--- config.mk ---
export PLATFORM = asap7
export DESIGN_NAME = conv_ctrl_fsm_flat
export DESIGN_NICKNAME = d
export VERILOG_FILES = /design/src/rtl/conv_ctrl_fsm_pkg.sv /design/src/rtl/conv_ctrl_fsm_if.sv /design/src/rtl/conv_ctrl_fsm_valid_edge_det.sv /design/src/rtl/conv_ctrl_fsm.sv /design/src/flat_wrapper.sv
export SDC_FILE = /design/constraint.sdc
export NUM_CORES = 1
export LEC_CHECK = 0
export ABC_AREA = 1
export BUFFER_PORTS_ARGS = -buffer_cell BUFx2_ASAP7_75t_R
export CORE_ASPECT_RATIO = 0.7
export CORE_MARGIN = 1
export CORE_UTILIZATION = 50
export CORNER = BC
export CTS_CLUSTER_DIAMETER = 10
export DETAILED_ROUTE_END_ITERATION = 6
export HOLD_SLACK_MARGIN = 5.0
export PLACE_DENSITY = 0.81
export SETUP_SLACK_MARGIN = 50.0
export SLEW_MARGIN = 25
export SYNTH_ARGS = -nofsm -noshare
export SYNTH_HDL_FRONTEND = slang
export SYNTH_SLANG_ARGS = --single-unit
--- constraint.sdc ---
# times in ps, capacitances in fF
create_clock -name i_CLK -period 640 [get_ports i_CLK]
set_input_delay 64 -clock i_CLK [delete_from_list [all_inputs] [get_ports i_CLK]]
set_output_delay 64 -clock i_CLK [all_outputs]
set_load 2 [all_outputs]
--- src/rtl/conv_ctrl_fsm_pkg.sv ---
// Shared types and defaults for the convolution memory-control FSM.
package conv_ctrl_pkg;

    typedef enum logic [2:0] {
        IDLE  = 3'd0,
        LOAD  = 3'd1,
        PROC  = 3'd2,
        DRAIN = 3'd3,
        READ  = 3'd4
    } state_t;

    localparam int DEF_NB_ADDRESS   = 10;
    localparam int DEF_NB_IMAGE     = 10;
    localparam int DEF_CONV_LATENCY = 6;
    localparam int DEF_KERNEL       = 3;

    // Never returns 0 so a single-bank build still gets a 1-bit index.
    function automatic int clog2(input int v);
        int r;
        r = 1;
        for (int i = 1; i < 31; i++) begin
            if ((1 << i) < v) r = i + 1;
        end
        return r;
    endfunction

endpackage

--- src/rtl/conv_ctrl_fsm_if.sv ---
// Host-side and memory-side signal bundle of the convolution control FSM.
interface conv_ctrl_fsm_if #(
    parameter int NB_ADDRESS = 10,
    parameter int NB_IMAGE   = 10,
    parameter int NB_BANK    = 2
);
    logic                  i_load;
    logic                  i_SoP;
    logic                  i_valid;
    logic [NB_IMAGE-1:0]   i_imgLength;
    logic [NB_ADDRESS-1:0] o_readAdd;
    logic [NB_ADDRESS-1:0] o_writeAdd;
    logic                  o_wrEn;
    logic [NB_BANK-1:0]    o_bankSel;
    logic                  o_valid_toCONV;
    logic                  o_SOP;
    logic                  o_EoP;
    logic                  o_changeBlock;
    logic                  o_err;
    logic [2:0]            o_state;

    modport master (
        output i_load, i_SoP, i_valid, i_imgLength,
        input  o_readAdd, o_writeAdd, o_wrEn, o_bankSel,
        input  o_valid_toCONV, o_SOP, o_EoP,
        input  o_changeBlock, o_err, o_state
    );

    modport slave (
        input  i_load, i_SoP, i_valid, i_imgLength,
        output o_readAdd, o_writeAdd, o_wrEn, o_bankSel,
        output o_valid_toCONV, o_SOP, o_EoP,
        output o_changeBlock, o_err, o_state
    );
endinterface

--- src/rtl/conv_ctrl_fsm_valid_edge_det.sv ---
// Registered rising-edge detector; a level held high yields one pulse.
module valid_edge_det (
    input  logic clk,
    input  logic rst,
    input  logic din,
    output logic rise
);
    logic prev;

    always_ff @(posedge clk) begin
        if (rst) prev <= 1'b0;
        else     prev <= din;
    end

    assign rise = din & ~prev;
endmodule

--- src/rtl/conv_ctrl_fsm.sv ---
// Load / process / drain / readback sequencer for banked line-buffer memory.
module conv_ctrl_fsm
    import conv_ctrl_pkg::*;
#(
    parameter int NB_ADDRESS   = DEF_NB_ADDRESS,
    parameter int NB_IMAGE     = DEF_NB_IMAGE,
    parameter int CONV_LATENCY = DEF_CONV_LATENCY,
    parameter int KERNEL       = DEF_KERNEL,
    parameter int N_BANKS      = 3,
    parameter int NB_BANK      = clog2(N_BANKS)
) (
    input logic            i_CLK,
    input logic            i_reset,
    conv_ctrl_fsm_if.slave bus
);
    localparam int CW = NB_ADDRESS + 1;
    localparam logic [CW-1:0] K_C   = CW'(KERNEL);
    localparam logic [CW-1:0] LAT_C = CW'(CONV_LATENCY);
    localparam logic [NB_BANK-1:0] LAST_BANK = NB_BANK'(N_BANKS - 1);

    state_t state_q, state_d;
    logic [CW-1:0] n_q, n_d, ld_q, ld_d, rd_q, rd_d;
    logic [CW-1:0] wr_q, wr_d, lat_q, lat_d;
    logic [NB_BANK-1:0] bank_q, bank_d, bank_nx;
    logic wren_q, wren_d, vconv_q, vconv_d, sop_q, sop_d;
    logic eop_q, eop_d, cb_q, cb_d, err_q, err_d;
    logic [NB_IMAGE-1:0] img;
    logic rise, len_ok, go;

    valid_edge_det u_edge (
        .clk  (i_CLK),
        .rst  (i_reset),
        .din  (bus.i_valid),
        .rise (rise)
    );

    assign img     = bus.i_imgLength;
    assign len_ok  = CW'(img) >= K_C;
    assign bank_nx = (bank_q == LAST_BANK) ? '0 : bank_q + 1'b1;
    // Exactly one of the three legal requests, gated by the EoP phase.
    assign go = eop_q ? (~bus.i_load & ~bus.i_SoP)
                      : (bus.i_load ^ bus.i_SoP);

    always_ff @(posedge i_CLK) begin
        if (i_reset) begin
            state_q <= IDLE;
            n_q     <= '0;
            ld_q    <= '0;
            rd_q    <= '0;
            wr_q    <= '0;
            lat_q   <= '0;
            bank_q  <= '0;
            wren_q  <= 1'b0;
            vconv_q <= 1'b0;
            sop_q   <= 1'b0;
            eop_q   <= 1'b0;
            cb_q    <= 1'b0;
            err_q   <= 1'b0;
        end else begin
            state_q <= state_d;
            n_q     <= n_d;
            ld_q    <= ld_d;
            rd_q    <= rd_d;
            wr_q    <= wr_d;
            lat_q   <= lat_d;
            bank_q  <= bank_d;
            wren_q  <= wren_d;
            vconv_q <= vconv_d;
            sop_q   <= sop_d;
            eop_q   <= eop_d;
            cb_q    <= cb_d;
            err_q   <= err_d;
        end
    end

    always_comb begin
        state_d = state_q;
        n_d     = n_q;
        ld_d    = ld_q;
        rd_d    = rd_q;
        wr_d    = wr_q;
        lat_d   = lat_q;
        bank_d  = bank_q;
        wren_d  = 1'b0;
        vconv_d = vconv_q;
        sop_d   = sop_q;
        eop_d   = eop_q;
        cb_d    = 1'b0;
        err_d   = 1'b0;
        unique case (state_q)
            IDLE: begin
                ld_d  = '0;
                rd_d  = '0;
                wr_d  = '0;
                lat_d = '0;
                if (bus.i_load && bus.i_SoP) begin
                    err_d = 1'b1;
                end else if (go && !len_ok) begin
                    err_d = 1'b1;
                end else if (go) begin
                    n_d = CW'(img);
                    if (bus.i_load) begin
                        state_d = LOAD;
                    end else if (bus.i_SoP) begin
                        state_d = PROC;
                        sop_d   = 1'b1;
                        vconv_d = 1'b1;
                    end else begin
                        state_d = READ;
                    end
                end
            end
            LOAD: begin
                // Address advances after the write cycle it was shown in.
                if (wren_q) ld_d = ld_q + 1'b1;
                if (rise && ld_q < n_q) wren_d = 1'b1;
                if (ld_q == n_q && !wren_q && !bus.i_load) begin
                    cb_d    = 1'b1;
                    bank_d  = bank_nx;
                    state_d = IDLE;
                end
            end
            PROC: begin
                lat_d = lat_q + 1'b1;
                if (rd_q < n_q - 1'b1) rd_d = rd_q + 1'b1;
                if (wren_q && wr_q == n_q - K_C) begin
                    vconv_d = 1'b0;
                    sop_d   = 1'b0;
                    eop_d   = 1'b1;
                    state_d = DRAIN;
                end else if (lat_q + 1'b1 >= LAT_C) begin
                    wren_d = 1'b1;
                    if (wren_q) wr_d = wr_q + 1'b1;
                end
            end
            DRAIN: begin
                if (!bus.i_SoP) state_d = IDLE;
            end
            READ: begin
                if (rise && rd_q < n_q) rd_d = rd_q + 1'b1;
                if (rd_q == n_q) begin
                    eop_d   = 1'b0;
                    cb_d    = 1'b1;
                    bank_d  = bank_nx;
                    state_d = IDLE;
                end
            end
            default: state_d = IDLE;
        endcase
    end

    always_comb begin
        bus.o_readAdd  = '0;
        bus.o_writeAdd = '0;
        unique case (state_q)
            LOAD: bus.o_writeAdd = ld_q[NB_ADDRESS-1:0];
            PROC, DRAIN: begin
                bus.o_readAdd  = rd_q[NB_ADDRESS-1:0];
                bus.o_writeAdd = wr_q[NB_ADDRESS-1:0];
            end
            READ: bus.o_readAdd = rd_q[NB_ADDRESS-1:0];
            default: ;
        endcase
    end

    assign bus.o_wrEn         = wren_q;
    assign bus.o_bankSel      = bank_q;
    assign bus.o_valid_toCONV = vconv_q;
    assign bus.o_SOP          = sop_q;
    assign bus.o_EoP          = eop_q;
    assign bus.o_changeBlock  = cb_q;
    assign bus.o_err          = err_q;
    assign bus.o_state        = state_q;
endmodule

--- src/flat_wrapper.sv ---
// flat-port wrapper written by rule: the top's interface ports become plain ports
module conv_ctrl_fsm_flat import conv_ctrl_pkg::*;
#(
    parameter int NB_ADDRESS   = DEF_NB_ADDRESS,
    parameter int NB_IMAGE     = DEF_NB_IMAGE,
    parameter int CONV_LATENCY = DEF_CONV_LATENCY,
    parameter int KERNEL       = DEF_KERNEL,
    parameter int N_BANKS      = 3,
    parameter int NB_BANK      = clog2(N_BANKS)
)
  (i_CLK, i_reset, bus_i_load, bus_i_SoP, bus_i_valid, bus_i_imgLength, bus_o_readAdd, bus_o_writeAdd, bus_o_wrEn, bus_o_bankSel, bus_o_valid_toCONV, bus_o_SOP, bus_o_EoP, bus_o_changeBlock, bus_o_err, bus_o_state);
  conv_ctrl_fsm_if #(.NB_ADDRESS(NB_ADDRESS), .NB_IMAGE(NB_IMAGE), .NB_BANK(NB_BANK)) bus_i ();
  input logic i_CLK;
  input logic i_reset;
  input wire logic [$bits(bus_i.i_load)-1:0] bus_i_load;
  input wire logic [$bits(bus_i.i_SoP)-1:0] bus_i_SoP;
  input wire logic [$bits(bus_i.i_valid)-1:0] bus_i_valid;
  input wire logic [$bits(bus_i.i_imgLength)-1:0] bus_i_imgLength;
  output wire logic [$bits(bus_i.o_readAdd)-1:0] bus_o_readAdd;
  output wire logic [$bits(bus_i.o_writeAdd)-1:0] bus_o_writeAdd;
  output wire logic [$bits(bus_i.o_wrEn)-1:0] bus_o_wrEn;
  output wire logic [$bits(bus_i.o_bankSel)-1:0] bus_o_bankSel;
  output wire logic [$bits(bus_i.o_valid_toCONV)-1:0] bus_o_valid_toCONV;
  output wire logic [$bits(bus_i.o_SOP)-1:0] bus_o_SOP;
  output wire logic [$bits(bus_i.o_EoP)-1:0] bus_o_EoP;
  output wire logic [$bits(bus_i.o_changeBlock)-1:0] bus_o_changeBlock;
  output wire logic [$bits(bus_i.o_err)-1:0] bus_o_err;
  output wire logic [$bits(bus_i.o_state)-1:0] bus_o_state;
  assign bus_i.i_load = bus_i_load;
  assign bus_i.i_SoP = bus_i_SoP;
  assign bus_i.i_valid = bus_i_valid;
  assign bus_i.i_imgLength = bus_i_imgLength;
  assign bus_o_readAdd = bus_i.o_readAdd;
  assign bus_o_writeAdd = bus_i.o_writeAdd;
  assign bus_o_wrEn = bus_i.o_wrEn;
  assign bus_o_bankSel = bus_i.o_bankSel;
  assign bus_o_valid_toCONV = bus_i.o_valid_toCONV;
  assign bus_o_SOP = bus_i.o_SOP;
  assign bus_o_EoP = bus_i.o_EoP;
  assign bus_o_changeBlock = bus_i.o_changeBlock;
  assign bus_o_err = bus_i.o_err;
  assign bus_o_state = bus_i.o_state;
  conv_ctrl_fsm #(.NB_ADDRESS(NB_ADDRESS), .NB_IMAGE(NB_IMAGE), .CONV_LATENCY(CONV_LATENCY), .KERNEL(KERNEL), .N_BANKS(N_BANKS), .NB_BANK(NB_BANK)) u_core (.i_CLK(i_CLK), .i_reset(i_reset), .bus(bus_i));
endmodule
--- asap7_excerpts/config.mk ---
# From asap7/config.mk (excerpt)
# The design's config.mk overrides what is set with ?=.
export DONT_USE_CELLS          = *x1p*_ASAP7* *xp*_ASAP7*
export DONT_USE_CELLS          += SDF* ICG*
export PLACE_DENSITY ?= 0.60
export MIN_ROUTING_LAYER       ?= M2
export MIN_CLK_ROUTING_LAYER   ?= M4
export MAX_ROUTING_LAYER       ?= M7
--- asap7_excerpts/tech.lef ---
# From asap7/lef/asap7_tech_1x_201209.lef (excerpt)
LAYER M1
  TYPE ROUTING ;
  DIRECTION VERTICAL ;
  PITCH 0.036 ;
  WIDTH 0.018 ;
END M1
LAYER M2
  TYPE ROUTING ;
  DIRECTION HORIZONTAL ;
  WIDTH 0.018 ;
  PITCH 0.045 0.036 ;
END M2
LAYER M3
  TYPE ROUTING ;
  DIRECTION VERTICAL ;
  PITCH 0.036 ;
  WIDTH 0.018 ;
END M3
LAYER M4
  TYPE ROUTING ;
  DIRECTION HORIZONTAL ;
  PITCH 0.048 ;
  WIDTH 0.024 ;
END M4
LAYER M5
  TYPE ROUTING ;
  DIRECTION VERTICAL ;
  PITCH 0.048 ;
  WIDTH 0.024 ;
END M5
LAYER M6
  TYPE ROUTING ;
  DIRECTION HORIZONTAL ;
  PITCH 0.064 ;
  WIDTH 0.032 ;
END M6
LAYER M7
  TYPE ROUTING ;
  DIRECTION VERTICAL ;
  PITCH 0.064 ;
  WIDTH 0.032 ;
  TYPE ROUTING ;
  DIRECTION VERTICAL ;
END M7
# From asap7/lef/asap7sc7p5t_28_R_1x_220121a.lef (excerpt)
SITE asap7sc7p5t
  CLASS CORE ;
  SIZE 0.054 BY 0.270 ;
END asap7sc7p5t
--- asap7_excerpts/setRC.tcl ---
# From asap7/setRC.tcl (excerpt)
# kohm/um and fF/um, for estimates until the routed wires are extracted.
set_layer_rc -layer M2 -resistance 4.62311E-02 -capacitance 1.84542E-01
set_layer_rc -layer M3 -resistance 3.63251E-02 -capacitance 1.53955E-01
set_layer_rc -layer M4 -resistance 2.03083E-02 -capacitance 1.89434E-01
set_layer_rc -layer M5 -resistance 1.93005E-02 -capacitance 1.71593E-01
set_layer_rc -layer M6 -resistance 1.18619E-02 -capacitance 1.76146E-01
set_layer_rc -layer M7 -resistance 1.25311E-02 -capacitance 1.47030E-01
set_wire_rc -signal -resistance 3.23151E-02 -capacitance 1.73323E-01
set_wire_rc -clock -resistance 5.13971E-02 -capacitance 1.44549E-01
--- asap7_excerpts/cells.lib ---
/* An excerpt, not the whole library; the values are those that the flow read. It holds, for a
   selection of cell families, the type with the most instances after synthesis of the first run.
   Some cells of the worst setup path after synthesis of the first run are included. Delay tables
   are given for some arcs of that path, cut to the rows and columns near its slews and loads. Of an
   arc's conditions, only those that set its delay on the path are kept. The other tables are
   samples, cut to their first index points. Units and nominal conditions, the same in each file,
   are given once. Everything else is left out. */
/* asap7/lib/NLDM/asap7sc7p5t_AO_RVT_FF_nldm_211120.lib.gz */
library (asap7sc7p5t_AO_RVT_FF_nldm_211120) {
  delay_model : table_lookup;
  capacitive_load_unit (1,ff);
  leakage_power_unit : "1pW";
  time_unit : "1ps";
  voltage_unit : "1V";
  nom_temperature : 0;
  nom_voltage : 0.77;
  operating_conditions (PVT_0P77V_0C) {
    process : 1;
    temperature : 0;
    voltage : 0.77;
  }
  lu_table_template (delay_template_7x7_x1) {
    variable_1 : input_net_transition;
    variable_2 : total_output_net_capacitance;
  }
  cell (AOI21x1_ASAP7_75t_R) {
    area : 0.11664;
    pin (Y) {
      direction : output;
      function : "(!A1 * !B) + (!A2 * !B)";
      timing () {
        related_pin : "A1";
        timing_sense : negative_unate;
        timing_type : combinational;
        cell_fall (delay_template_7x7_x1) {
          index_1 ("5, 10, 20");
          index_2 ("0.72, 1.44");
          values ( \
            "6.27538, 7.81533", \
            "7.69023, 9.24866", \
            "9.59539, 11.6772" \
          );
        }
      }
    }
    pin (A1) {
      direction : input;
      capacitance : 1.23979;
      rise_capacitance : 1.22328;
      fall_capacitance : 1.23979;
    }
    pin (A2) {
      direction : input;
      capacitance : 1.08977;
      rise_capacitance : 1.08884;
      fall_capacitance : 1.08977;
    }
    pin (B) {
      direction : input;
      capacitance : 1.24162;
      rise_capacitance : 1.24162;
      fall_capacitance : 1.23913;
    }
  }
}
/* asap7/lib/NLDM/asap7sc7p5t_INVBUF_RVT_FF_nldm_220122.lib.gz */
library (asap7sc7p5t_INVBUF_RVT_FF_nldm_211120) {
  lu_table_template (delay_template_7x7_x1) {
    variable_1 : input_net_transition;
    variable_2 : total_output_net_capacitance;
  }
  cell (BUFx6f_ASAP7_75t_R) {
    area : 0.1458;
    pin (Y) {
      direction : output;
      function : "A";
      timing () {
        related_pin : "A";
        timing_sense : positive_unate;
        timing_type : combinational;
        cell_fall (delay_template_7x7_x1) {
          index_1 ("10, 20");
          index_2 ("11.52, 23.04, 46.08");
          values ( \
            "17.745, 22.5971, 31.841", \
            "20.795, 25.6444, 34.9128" \
          );
        }
      }
    }
    pin (A) {
      direction : input;
      capacitance : 1.33316;
      rise_capacitance : 1.33316;
      fall_capacitance : 1.32962;
    }
  }
  cell (INVx1_ASAP7_75t_R) {
    area : 0.04374;
    leakage_power () {
      value : 32.6162;
    }
    pin (Y) {
      direction : output;
      function : "!A";
    }
    pin (A) {
      direction : input;
      capacitance : 0.683716;
      rise_capacitance : 0.683678;
      fall_capacitance : 0.683716;
    }
  }
}
/* asap7/lib/NLDM/asap7sc7p5t_OA_RVT_FF_nldm_211120.lib.gz */
library (asap7sc7p5t_OA_RVT_FF_nldm_211120) {
  lu_table_template (delay_template_7x7_x1) {
    variable_1 : input_net_transition;
    variable_2 : total_output_net_capacitance;
  }
  cell (OAI21x1_ASAP7_75t_R) {
    area : 0.11664;
    pin (Y) {
      direction : output;
      function : "(!A1 * !A2) + (!B)";
      timing () {
        related_pin : "B";
        timing_sense : negative_unate;
        timing_type : combinational;
        when : "(!A1 * A2)";
        cell_fall (delay_template_7x7_x1) {
          index_1 ("10, 20");
          index_2 ("0.72, 1.44, 2.88");
          values ( \
            "7.78411, 9.36725, 12.2977", \
            "9.66994, 11.7389, 15.2334" \
          );
        }
      }
    }
    pin (A1) {
      direction : input;
      capacitance : 1.23921;
      rise_capacitance : 1.23921;
      fall_capacitance : 1.22492;
    }
    pin (A2) {
      direction : input;
      capacitance : 1.07892;
      rise_capacitance : 1.07761;
      fall_capacitance : 1.07892;
    }
    pin (B) {
      direction : input;
      capacitance : 1.37889;
      rise_capacitance : 1.37827;
      fall_capacitance : 1.37889;
    }
  }
}
/* asap7/lib/NLDM/asap7sc7p5t_SIMPLE_RVT_FF_nldm_211120.lib.gz */
library (asap7sc7p5t_SIMPLE_RVT_FF_nldm_250407) {
  lu_table_template (delay_template_7x7) {
    variable_1 : input_net_transition;
    variable_2 : total_output_net_capacitance;
  }
  power_lut_template (power_template_7x7) {
    variable_1 : input_transition_time;
    variable_2 : total_output_net_capacitance;
  }
  cell (NAND2x1_ASAP7_75t_R) {
    area : 0.08748;
    cell_leakage_power : 73.0228;
    leakage_power () {
      value : 73.0228;
    }
    pin (Y) {
      direction : output;
      function : "(!A) + (!B)";
      internal_power () {
        related_pin : "B";
        rise_power (power_template_7x7) {
          index_1 ("5, 10");
          index_2 ("0.72, 1.44");
          values ( \
            "0.258992, 0.283162", \
            "0.236216, 0.257186" \
          );
        }
      }
    }
    pin (A) {
      direction : input;
      capacitance : 1.07898;
      rise_capacitance : 1.07898;
      fall_capacitance : 1.04531;
    }
    pin (B) {
      direction : input;
      capacitance : 1.08055;
      rise_capacitance : 1.07894;
      fall_capacitance : 1.08055;
    }
  }
  cell (NAND2x2_ASAP7_75t_R) {
    area : 0.1458;
    pin (Y) {
      direction : output;
      function : "(!A) + (!B)";
      timing () {
        related_pin : "A";
        timing_sense : negative_unate;
        timing_type : combinational;
        cell_rise (delay_template_7x7) {
          index_1 ("5, 10, 20, 40");
          index_2 ("1.44, 2.88");
          values ( \
            "7.70223, 9.71987", \
            "9.34862, 11.3785", \
            "12.2252, 14.6549", \
            "16.3774, 19.5022" \
          );
        }
      }
    }
    pin (A) {
      direction : input;
      capacitance : 2.09909;
      rise_capacitance : 2.09909;
      fall_capacitance : 2.03619;
    }
    pin (B) {
      direction : input;
      capacitance : 2.22176;
      rise_capacitance : 2.21795;
      fall_capacitance : 2.22176;
    }
  }
  cell (NOR2x1_ASAP7_75t_R) {
    area : 0.08748;
    cell_leakage_power : 45.8729;
    leakage_power () {
      value : 45.8729;
    }
    pin (Y) {
      direction : output;
      function : "(!A * !B)";
      timing () {
        related_pin : "A";
        timing_sense : negative_unate;
        timing_type : combinational;
        cell_rise (delay_template_7x7) {
          index_1 ("10, 20");
          index_2 ("0.72, 1.44");
          values ( \
            "8.09743, 10.0696", \
            "9.68593, 12.0373" \
          );
        }
      }
    }
    pin (A) {
      direction : input;
      capacitance : 1.08944;
      rise_capacitance : 1.05275;
      fall_capacitance : 1.08944;
    }
    pin (B) {
      direction : input;
      capacitance : 1.10419;
      rise_capacitance : 1.10419;
      fall_capacitance : 1.10223;
    }
  }
}
/* asap7/lib/NLDM/asap7sc7p5t_SEQ_RVT_FF_nldm_220123.lib */
library (asap7sc7p5t_SEQ_RVT_FF_nldm_220123) {
  lu_table_template (delay_template_7x7) {
    variable_1 : input_net_transition;
    variable_2 : total_output_net_capacitance;
  }
  cell (DFFHQNx1_ASAP7_75t_R) {
    area : 0.2916;
    pin (QN) {
      direction : output;
      function : "IQN";
      timing () {
        related_pin : "CLK";
        timing_sense : non_unate;
        timing_type : rising_edge;
        cell_fall (delay_template_7x7) {
          index_1 ("5, 10");
          index_2 ("0.72, 1.44, 2.88");
          values ( \
            "32.221, 35.789, 41.5655", \
            "33.746, 37.3171, 43.095" \
          );
        }
      }
    }
    pin (CLK) {
      direction : input;
      capacitance : 0.52201;
      rise_capacitance : 0.517449;
      fall_capacitance : 0.52201;
    }
    pin (D) {
      direction : input;
      capacitance : 0.62135;
      rise_capacitance : 0.62135;
      fall_capacitance : 0.619256;
    }
    ff (IQN,IQNN) {
      clocked_on : "CLK";
      next_state : "!D";
    }
  }
}
---- Use of the excerpt's cells after synthesis of the first run ----
instances and area
  library cell                   count  total area (um^2)
  NAND2x1                        135    11.810
  INVx1                          116    5.074
  NOR2x1                         111    9.710
  DFFHQNx1                       65     18.954
  OAI21x1                        63     7.348
  AOI21x1                        58     6.765
  BUFx6f                         9      1.312
  NAND2x2                        7      1.021
  types not in the excerpt (32)  253    29.131
  total                          817    91.125

---- Slew, load and delay along the worst setup path after synthesis of the first run ----
Ideal clock, no wire load.
start of the path
  path type ............................... register to register
  launch clock arrival .................... 0.0 ps
arcs
  library cell  timing arc  transitions   input slew (ps)  fanout  load (fF)  cell delay (ps)
  DFFHQNx1      CLK to QN   rise to fall  0.0              1       1.33       33.7
  BUFx6f        A to Y      fall to fall  16.7             10      11.70      19.8
  NAND2x2       A to Y      fall to rise  13.5             3       2.84       12.5
  NOR2x1        A to Y      rise to fall  14.9             5       9.75       31.4
  NAND3x2       B to Y      fall to rise  52.4             4       5.82       29.8
  NOR2x2        B to Y      rise to fall  33.8             4       4.55       16.6
  XOR2x2        A to Y      fall to rise  24.8             2       2.46       30.3
  OAI21x1       B to Y      rise to fall  12.1             1       1.10       9.1
  NOR2x1        B to Y      fall to rise  11.3             1       1.22       9.1
  AOI21x1       A1 to Y     rise to fall  11.9             1       1.08       8.9
  OAI21x1       A2 to Y     fall to rise  10.8             10      10.86      34.9
  NOR2x1        B to Y      rise to fall  68.5             1       1.09       15.4
  NOR2x1        A to Y      fall to rise  18.8             1       0.62       9.2
end of the path
  arrival ................................. 260.7 ps
  required time ........................... 624.6 ps
  slack ................................... 363.8 ps

==> impl_metrics.env, run 1 <==
export IMPL_dieArea_sq_um=241
export IMPL_viasPerCell=7.32
export IMPL_outcome="completed"
export IMPL_cts_resized=0
export IMPL_syn_to_final_growth_pct=5.12
export IMPL_cts_hold_buffers=0
export IMPL_grt_pass1_wl_um=3020
export IMPL_wl_per_cell_um=2.05
export IMPL_wl_m3_um=836
export IMPL_dp_cells=906
export IMPL_power_density_nw_per_um2=12700
export IMPL_period_share_pct=58.9
export IMPL_nets=850
export IMPL_setup_ws_ps=263
export IMPL_worst_slew_margin_rel_pct=61.6
export IMPL_num_rows=41
export IMPL_required_ps=686
export IMPL_post_cts_setup_buffer_count=0
export IMPL_crit_arrival_ps=423
export IMPL_grt_pass1_vias=6130
export IMPL_io_pin_count=46
export IMPL_ys_seq_area_share_pct=20.8
export IMPL_yosys_area_top_type="DFFHQNx1"
export IMPL_ctsRootBufferMaster="BUFx4"
export IMPL_yosys_top_cells_area="DFFHQNx1 21%, NAND2x1 13%, NOR2x1 11%"
export IMPL_max_vdd_ir_drop_mv=4.47
export IMPL_synth_nets=832
export IMPL_fillCellCount=915
export IMPL_dp_slack_ps=263
export IMPL_finalSetupViolations=0
export IMPL_overflow=0
export IMPL_drt_iter0_markers=130
export IMPL_synth_ff_type="DFFHQNx1"
export IMPL_p_leak_nw=61.1
export IMPL_fmax_ghz=2.65
export IMPL_fp_dieW_um=18.1
export IMPL_hp_class="in -> reg"
export IMPL_postRouteAntennaNets=0
export IMPL_cts_buffers_inserted=9
export IMPL_period_needed_ps=377
export IMPL_path_clk_slew_ps=22
export IMPL_drv_cap=0
export IMPL_clkLatencyLatePin_ps=50
export IMPL_postSynthCellCount=817
export IMPL_ys_warn_count=1
export IMPL_critPathSlowestCell="AOI21x1"
export IMPL_syn_area_sq_um=91.1
export IMPL_post_route_util_pct=53.8
export IMPL_finalWirelength_um=1890
export IMPL_num_vias=6745
export IMPL_yosysMostFrequentCell="NAND2x1"
export IMPL_htreeDepth=3
export IMPL_multi_input_area_sq_um=62.8
export IMPL_core_area_sq_um=178
export IMPL_crit_chain="INVx1 > AND3x1 > INVx1 > AOI21x1 > NOR2x2 > NAND2x1 > AOI21x1"
export IMPL_ys_ff_latch=65
export IMPL_hpwl_um=1510
export IMPL_total_power_w=0.00122
export IMPL_netlist_area_leader_share_pct=20.8
export IMPL_rsz0062_at_grt="no"
export IMPL_tritoncts="built"
export IMPL_num_antenna_cells=0
export IMPL_port_buffers=45
export IMPL_crit_fanout=15
export IMPL_async_flop_share_pct=0
export IMPL_final_cells=922
export IMPL_grt_start_max_net_pins=31
export IMPL_clock_path_buffers=2
export IMPL_worstMarginPinSlew_ps=123
export IMPL_drive_gt1_share_pct=20.0
export IMPL_worstSetupPathType="reg -> reg"
export IMPL_place_congestion=0.614
export IMPL_synth_avg_cell_area_sq_um=0.112
export IMPL_tns_ps=0
export IMPL_synth_cell_types=40
export IMPL_dr_pass1_iters=4
export IMPL_drc=0
export IMPL_finalHoldViolations=0
export IMPL_start_kind="flop"
export IMPL_layout_area_seq_sq_um=19.0
export IMPL_m4RoutedLength_um=239
export IMPL_maxSlewViolCount=0
export IMPL_start_util_pct=51.2
export IMPL_end_kind="flop"
export IMPL_synth_common_cells="135 x NAND2x1, 116 x INVx1, 111 x NOR2x1, 65 x DFFHQNx1, 63 x OAI21x1"
export IMPL_die_h_um=13.3
export IMPL_finClkSkew_ps=4.38
export IMPL_track_usage_pct=9.70
export IMPL_wl_m2_um=778
export IMPL_clkSinkCount=65
export IMPL_cpPeakStageDelay_ps=73
placed cells by master (no fill, tap or decap), types with 2 or more instances in the layout:
cell type  netlist  layout
AND5x1           3       3
OR5x1            3       3
OR2x2            3       3
XOR2x1           2       2
AOI211x1         3       3
DFFHQNx1        65      65
OR3x1            2       2
AOI22x1          2       2
AO32x1          17      17
INVx2            4       4
XOR2x2          29      29
AND2x2          24      24
NOR3x1           8       8
OAI22x1          3       3
NAND2x1        135     135
BUFx4            0       9
OR4x1            8       8
MAJx2            2       2
BUFx24           0       2
NOR2x2           5       5
NOR2x1         111     111
OA21x2          13      13
BUFx2           22      45
AND3x1          34      34
AOI21x1         58      58
XNOR2x2          3       3
OA211x2         14      14
AND4x1           6       6
OAI21x1         63      63
AO21x1          16      16
INVx1          116     116
NAND2x2          7       7
NAND3x1         16      16
state kept, by name, indices dropped and copies added, names as in the netlist:
signal / count
u_core.bus.o_bankSel: 2
u_core.u_edge.prev: 1
u_core.wr_q: 11
u_core.bus.o_wrEn: 1
u_core.bus.o_EoP: 1
u_core.bus.o_changeBlock: 1
u_core.rd_q: 11
u_core.n_q: 10
u_core.ld_q: 11
u_core.bus.o_state: 3
u_core.bus.o_err: 1
u_core.lat_q: 11
u_core.bus.o_valid_toCONV: 1
cell type report:
| class | count | share of cell area, % |
|---|---|---|
| multi-input cells | 593 | 65.6 |
| flip-flops and latches | 65 | 19.8 |
| inverters | 120 | 5.54 |
| repair buffers | 46 | 3.52 |
| well taps | 82 | 2.50 |
| clock buffers | 12 | 2.12 |
| clock inverters | 4 | 0.974 |
routing by layer:
| layer | part of all wire, % | GRT usage, % | vias up |
|---|---|---|---|
| M2 | 41 | 25.2 | 3581 |
| M5 | 1.9 | 1.77 | 0 |
| M1 | - | - | 2682 |
| M7 | 0 | 0 | - |
| M6 | 0 | 0 | 0 |
| M4 | 13 | 2.91 | 47 |
| M3 | 44 | 17.7 | 435 |
cell families after synthesis:
logic type | Yosys count | synth area share (%)
flops | 65 | 20.8
compound gates | 190 | 24.0
xor+xnor | 34 | 6.02
simple gates | 367 | 38.7
fa+ha+maj | 2 | 0.288
buf+inv | 159 | 10.3
worst max-delay path: cells and delay by family, from the launching register on:
| kind | cells | cell delay (ps) |
|---|---|---|
| and+or+nand+nor | 3 | 122 |
| AOI/OAI and AO/OA | 2 | 81 |
| DFF | 1 | 58 |
| buffers and inverters | 2 | 106 |
final timing paths:
path,startpoint,to,slack [ps],cells past startpoint
worst min register to register,u_core.bus.o_EoP,u_core.bus.o_EoP,45,1
worst max-delay path,u_core.bus.o_state[1],u_core.wr_q[9],263,7
worst max register to register,u_core.bus.o_state[1],u_core.wr_q[9],263,7
worst min-delay path,bus_i_valid,u_core.u_edge.prev,24,2
power breakdown:
part | internal (W) | switching, W
Clock | 0.0000923 | 0.0000741
Combinational | 0.000298 | 0.000501
Sequential | 0.000190 | 0.0000619
Total | 0.000580 | 0.000637
through the flow:
stage,cell area (sq um),hold slack [ps]
2_1_floorplan,91.1,42.1
3_3_place_gp,92.8,45.1
3_5_place_dp,92.8,45.0
4_1_cts,95.8,23.5
5_1_grt,95.8,21.6
6_report,95.8,23.7
No activity file was read; power rests on OpenSTA's default activity.
==> run 2: changes to the inputs <==
ABC_AREA = 0   (was 1)
clock period = 380 ps   (was 640 ps; I/O delays follow)
==> run 2 against run 1 <==
Net effect:
- area after synthesis down 23%
- clock power up 75%
- clock skew decreased by 1.5 ps
- maximum frequency increased by 19%
- hold slack lost 13 ps
- critical path type unchanged
- largest power group unchanged
==> impl_metrics.env, run 2 <==
export IMPL_outcome="completed"
export IMPL_layout_area_seq_sq_um=19.0
export IMPL_clkLatencyLatePin_ps=48
export IMPL_swShare_pct=39.1
export IMPL_worstMarginPinSlew_ps=124
export IMPL_p_int_w=0.000845
export IMPL_crit_fanout=12
export IMPL_wl_m3_um=705
export IMPL_grt_pass1_vias=5048
export IMPL_dieArea_sq_um=192
export IMPL_drc=0
export IMPL_hp_class="in -> reg"
export IMPL_cts_resized=0
export IMPL_clkPwrFrac_pct=20.9
export IMPL_finalWirelength_um=1610
export IMPL_dr_pass1_iters=4
export IMPL_grt_pass1_wl_um=2510
export IMPL_syn_to_final_growth_pct=7.42
export IMPL_num_antenna_cells=0
export IMPL_worst_slew_margin_rel_pct=61.1
export IMPL_yosysMostFrequentCell="INVx1"
export IMPL_fmax_ghz=3.15
export IMPL_start_kind="flop"
export IMPL_synth_common_cells="74 x INVx1, 65 x DFFHQNx1, 46 x NAND2x1, 40 x BUFx2, 40 x OR3x1"
export IMPL_track_usage_pct=10.1
export IMPL_layout_cells_most_common="INVx1"
export IMPL_port_buffers=45
export IMPL_drv_cap=0
export IMPL_netlist_area_leader_share_pct=27.1
export IMPL_ys_ff_latch=65
export IMPL_tns_ps=0
export IMPL_tritoncts="built"
export IMPL_synth_nets=615
export IMPL_reg2reg_slack_ps=62
export IMPL_max_vdd_ir_drop_mv=5.52
export IMPL_async_flop_share_pct=0
export IMPL_period_share_pct=83.6
export IMPL_end_kind="flop"
export IMPL_yosys_top_cells_area="DFFHQNx1 27%, NAND2x1 5.8%, OR3x1 5.0%"
export IMPL_place_congestion=0.608
export IMPL_syn_area_sq_um=70.0
export IMPL_start_util_pct=51.1
export IMPL_post_cts_setup_buffer_count=0
export IMPL_finalHoldViolations=0
export IMPL_wl_m2_um=651
export IMPL_cts_buffers_inserted=9
export IMPL_ys_seq_area_share_pct=27.1
export IMPL_combPwrFrac_pct=53.9
export IMPL_wl_per_cell_um=2.32
export IMPL_ctsRootBufferMaster="BUFx4"
export IMPL_fin_area_sq_um=75.1
export IMPL_crit_arrival_ps=358
export IMPL_die_h_um=11.9
export IMPL_drive_gt1_share_pct=31.8
export IMPL_timing_rr_start="u_core.lat_q[0]"
export IMPL_htreeDepth=3
export IMPL_core_area_sq_um=137
export IMPL_power_density_nw_per_um2=18500
export IMPL_whs_endpoint="u_core.n_q[2]"
export IMPL_ys_warn_count=1
export IMPL_worstSetupPathType="reg -> reg"
export IMPL_ff2ff_path_depth=9
export IMPL_path_clk_slew_ps=17
export IMPL_clkSinkCount=65
export IMPL_yosys_area_top_type="DFFHQNx1"
export IMPL_clock_path_buffers=2
export IMPL_postSynthCellCount=600
export IMPL_synth_ff_type="DFFHQNx1"
export IMPL_cp_startpoint="u_core.lat_q[0]"
export IMPL_nets=633
export IMPL_total_power_w=0.00139
export IMPL_io_pin_count=46
export IMPL_hold_ws_ps=10.5
export IMPL_period_needed_ps=318
export IMPL_postRouteAntennaNets=0
export IMPL_rsz0062_at_grt="no"
export IMPL_synth_avg_cell_area_sq_um=0.117
export IMPL_m4RoutedLength_um=224
export IMPL_grt_start_max_net_pins=26
export IMPL_drt_iter0_markers=182
export IMPL_whs_path_depth=2
export IMPL_final_cell_mix="74 x INVx1, 65 x DFFHQNx1, 46 x NAND2x1, 46 x BUFx2, 40 x OR3x1"
export IMPL_num_vias=5733
export IMPL_post_route_util_pct=54.9
export IMPL_min_delay_start="bus_i_imgLength[2]"
export IMPL_overflow=0
export IMPL_pwr_share_seq_pct=25.2
export IMPL_rr_endpoint="u_core.wr_q[5]"
export IMPL_dpl_cell_area_sq_um=72.4
export IMPL_synth_cell_types=40
export IMPL_num_rows=36
export IMPL_p_leak_nw=48.9
export IMPL_multi_input_area_sq_um=44.2
export IMPL_maxSlewViolCount=0
export IMPL_finalSetupViolations=0
export IMPL_required_ps=420
export IMPL_fp_dieW_um=16.1
export IMPL_fillCellCount=676
export IMPL_p_switching_w=0.000543
export IMPL_viasPerCell=8.25
export IMPL_hpwl_um=1220
export IMPL_finClkSkew_ps=2.85
run 2: cell count changes after synthesis, moves of 23 or more:
cell     before  now
NOR2x1      111   21
OAI21x1      63   10
INVx1       116   74
XOR2x2       29    6
NAND2x1     135   46
AOI21x1      58   12
OR3x1         2   40
run 2: logic make-up after synthesis:
logic type                 share of synthesized area, %
and+or+nand+nor                                    29.1
AOI/OAI and AO/OA                                  27.5
DFF                                                27.1
adders and majority gates                         0.375
xor gates and xnor gates                           6.21
buffers and inverters                              9.73
run 2: metrics by stage:
stage | instances | setup WS (ps)
2_1_floorplan | 600 | 91.4
3_3_place_gp | 678 | 68.7
3_5_place_dp | 678 | 62.3
4_1_cts | 695 | 64.5
5_1_grt | 695 | 56.7
6_report | 695 | 62.2
run 2: power by group through the flow:
stage	sequential [W]	clock, W	combinational [W]
after floorplan	0.000322	0	0.000727
after global placement	0.000357	0	0.000726
after detailed placement	0.000358	0	0.000736
after CTS	0.000348	0.000291	0.000739
after global routing	0.000351	0.000299	0.000771
final	0.000349	0.000291	0.000748
run 2: layer usage:
metal / GRT usage (%) / part of all wire (%) / vias to the layer above
M1: - / - / 2161
M2: 26.1 / 40 / 3054
M3: 18.1 / 44 / 474
M4: 3.48 / 14 / 42
M5: 1.66 / 1.7 / 2
M6: 0 / 0 / 0
M7: 0 / 0 / -
run 2: cell type report:
class | instances | share of cell area (%)
timing repair buffer | 53 | 5.28
clock buffer | 14 | 3.32
sequential | 65 | 25.2
inverter | 74 | 4.31
tap | 72 | 2.79
multi-input combinational | 415 | 58.8
clock inverter | 2 | 0.272
run 2: critical path, stage by stage, from the launching register on:
cell      delay, ps
DFFHQNx1         56
OR5x1            47
OR4x1            38
XNOR2x1          21
OA211x2          30
OR3x1            24
OA21x2           32
NOR2x2           20
AND4x1           24
OA21x2           16
run 2: worst max-delay path by stage:
stage,endpoint,slack [ps],cells past startpoint
floorplan,u_core.wr_q[5],91,9
global placement,u_core.wr_q[5],69,9
detailed placement,u_core.wr_q[5],62,9
CTS,u_core.wr_q[2],64,9
global route,u_core.wr_q[2],57,9
finish,u_core.wr_q[5],62,9
run 2: timing repair:
item,in CTS,in global routing
hold buffers,1,0
setup endpoints to repair,0,0
endpoints found under the hold margin,1,0
==> run 3: changes to the inputs <==
ABC_AREA = 1   (was 0)
PLACE_DENSITY = 0.83   (was 0.81)
clock period = 280 ps   (was 380 ps; I/O delays follow)
==> run 3 against run 2 <==
Net effect:
- first-iteration DRC count decreased by 12%
- routed wire length rose by 33%
- combinational power grew to 3.1 times the previous value
- final area is 39% higher
- total power rose by 120%
- core utilization rose by 3.6 points
- sequential share of layout area decreased by 7.0 points
- critical path depth grew 2
- final cell count is 46% higher
- clock power fell by 11%
- worst setup slack worse by 50 ps
- sequential power grew 44%
- critical endpoint is now u_core.wr_q[1]
- largest power group unchanged
==> impl_metrics.env, run 3 (same netlist as run 1, synthesis figures left out) <==
export IMPL_cts_buffers_inserted=9
export IMPL_crit_chain="NAND2x2 > NOR2x2 > XOR2x2 > XOR2x2 > OAI21x1 > NOR2x1 > NAND3x1 > AOI21x1 > BUFx3 > OAI21x1 > AOI21x1"
export IMPL_grt_pass1_wl_um=3280
export IMPL_start_kind="flop"
export IMPL_fillCellCount=883
export IMPL_outcome="completed"
export IMPL_maxSlewViolCount=0
export IMPL_max_vdd_ir_drop_mv=13.4
export IMPL_ctsRootBufferMaster="BUFx4"
export IMPL_postRouteAntennaNets=0
export IMPL_critPathTopFamily="simple AND/OR/NAND/NOR gates"
export IMPL_finClkSkew_ps=3.50
export IMPL_fp_dieW_um=18.1
export IMPL_io_pin_count=46
export IMPL_worstSetupPathType="reg -> reg"
export IMPL_timing_rr_start="u_core.n_q[3]"
export IMPL_place_congestion=0.665
export IMPL_grt_start_max_net_pins=40
export IMPL_clkSinkCount=65
export IMPL_wl_per_cell_um=2.11
export IMPL_start_util_pct=51.2
export IMPL_rsz0062_at_grt="yes"
export IMPL_drc=0
export IMPL_hpwl_um=1630
export IMPL_drt_iter0_markers=160
export IMPL_port_buffers=45
export IMPL_num_vias=7390
export IMPL_cpPeakStageDelay_ps=47
export IMPL_track_usage_pct=10.7
export IMPL_hp_class="in -> reg"
export IMPL_path_clk_slew_ps=20
export IMPL_layout_cells_most_common="NAND2x1"
export IMPL_num_rows=41
export IMPL_setup_ws_ps=12.1
export IMPL_drive_gt1_share_pct=30.3
export IMPL_whs_endpoint="u_core.n_q[7]"
export IMPL_drv_cap=0
export IMPL_finalHoldViolations=0
export IMPL_core_area_sq_um=178
export IMPL_worst_slew_margin_rel_pct=60.1
export IMPL_num_antenna_cells=0
export IMPL_power_density_nw_per_um2=29400
export IMPL_required_ps=317
export IMPL_tritoncts="built"
export IMPL_critPathSlowestCell="DFFHQNx1"
export IMPL_dr_pass1_iters=4
export IMPL_period_needed_ps=268
export IMPL_dp_slack_ps=8.21
export IMPL_die_h_um=13.3
export IMPL_finalSetupViolations=0
export IMPL_end_kind="flop"
export IMPL_final_cell_mix="132 x NAND2x1, 108 x INVx1, 102 x NOR2x1"
export IMPL_reg2reg_slack_ps=12
export IMPL_crit_arrival_ps=305
export IMPL_crit_buf_inv=1
export IMPL_worstMarginPinSlew_ps=128
export IMPL_overflow=0
export IMPL_period_share_pct=95.7
export IMPL_dieArea_sq_um=241
export IMPL_crit_fanout=7
export IMPL_whs_path_depth=3
export IMPL_viasPerCell=7.30
export IMPL_clock_path_buffers=2
export IMPL_fmax_ghz=3.73
export IMPL_min_delay_start="bus_i_imgLength[7]"
export IMPL_nets=940
export IMPL_syn_to_final_growth_pct=14.3
export IMPL_htreeDepth=3
export IMPL_rr_endpoint="u_core.wr_q[1]"
export IMPL_grt_pass1_vias=6514
export IMPL_p_leak_nw=70.2
export IMPL_ff2ff_path_depth=11
export IMPL_tns_ps=0
export IMPL_finalWirelength_um=2130
export IMPL_clkLatencyLatePin_ps=50
## run 3: cell types whose count changed in the layout (fill, tap and decap cells not counted), moves of 34 or more
cell	before	now
NOR2x1	21	102
AOI21x1	12	58
NAND2x1	46	132
BUFx3	7	62
OAI21x1	10	63
OR3x1	40	2
INVx1	74	108
## run 3: how the worst max path moves through the flow
stage | from | end | depth (start not counted)
4_1_cts | u_core.n_q[1] | u_core.rd_q[3] | 13
3_5_place_dp | u_core.n_q[2] | u_core.wr_q[0] | 11
6_report | u_core.n_q[3] | u_core.wr_q[1] | 11
2_1_floorplan | u_core.n_q[0] | u_core.rd_q[3] | 12
3_3_place_gp | u_core.n_q[2] | u_core.wr_q[0] | 11
5_1_grt | u_core.n_q[3] | u_core.rd_q[9] | 13
## run 3: worst register-to-register path, delay by kind of cell (launching register included)
family / cells / stage delay (ps)
simple gates: 4 / 67
xor+xnor: 2 / 59
flops: 1 / 47
compound gates: 4 / 56
buf+inv: 1 / 27
## run 3: metrics by stage
step                hold slack, ps  cell area [sq um]  std cells  total power (W)  util [%]
detailed placement            43.1               96.7        945          0.00254      54.3
global route                  7.72                104       1012          0.00315      58.5
floorplan                     30.2               91.3        817          0.00232         -
finish                        10.2                104       1012          0.00306      58.5
global placement              43.2               96.7        945          0.00253      54.3
CTS                           5.16                103       1001          0.00297      57.6
## run 3: area by class of cell
class                      count  area (sq um)  share of cell area, %
multi-input combinational    594          63.8                   61.2
inverter                     120          5.47                   5.25
sequential                    65          19.0                   18.2
tap                           82          2.39                   2.30
clock inverter                 7         0.860                  0.826
timing repair buffer         135          11.8                   11.3
clock buffer                   9         0.919                  0.882
## run 3: timing repair
item / in CTS / in global routing
hold buffers: 12 / 1
setup endpoints to repair: 40 / 51
gates resized for setup: 24 / 15
hold endpoints to repair: 11 / 1
setup buffers: 25 / 10
gates cloned: 3 / 0
pin swaps: 27 / 24
## run 3: power by group
part / internal, W / total, W / switching (W)
sequential: 0.000436 / 0.000501 / 0.0000651
clock: 0.0000950 / 0.000260 / 0.000165
combinational: 0.000946 / 0.00230 / 0.00136
## run 3: per-layer routing
layer  track usage, %  wire, um
M2               27.5       792
M3               18.8       917
M4               4.95       396
M5               1.55        24
M6             0.0773         3
M7             0.0237         0
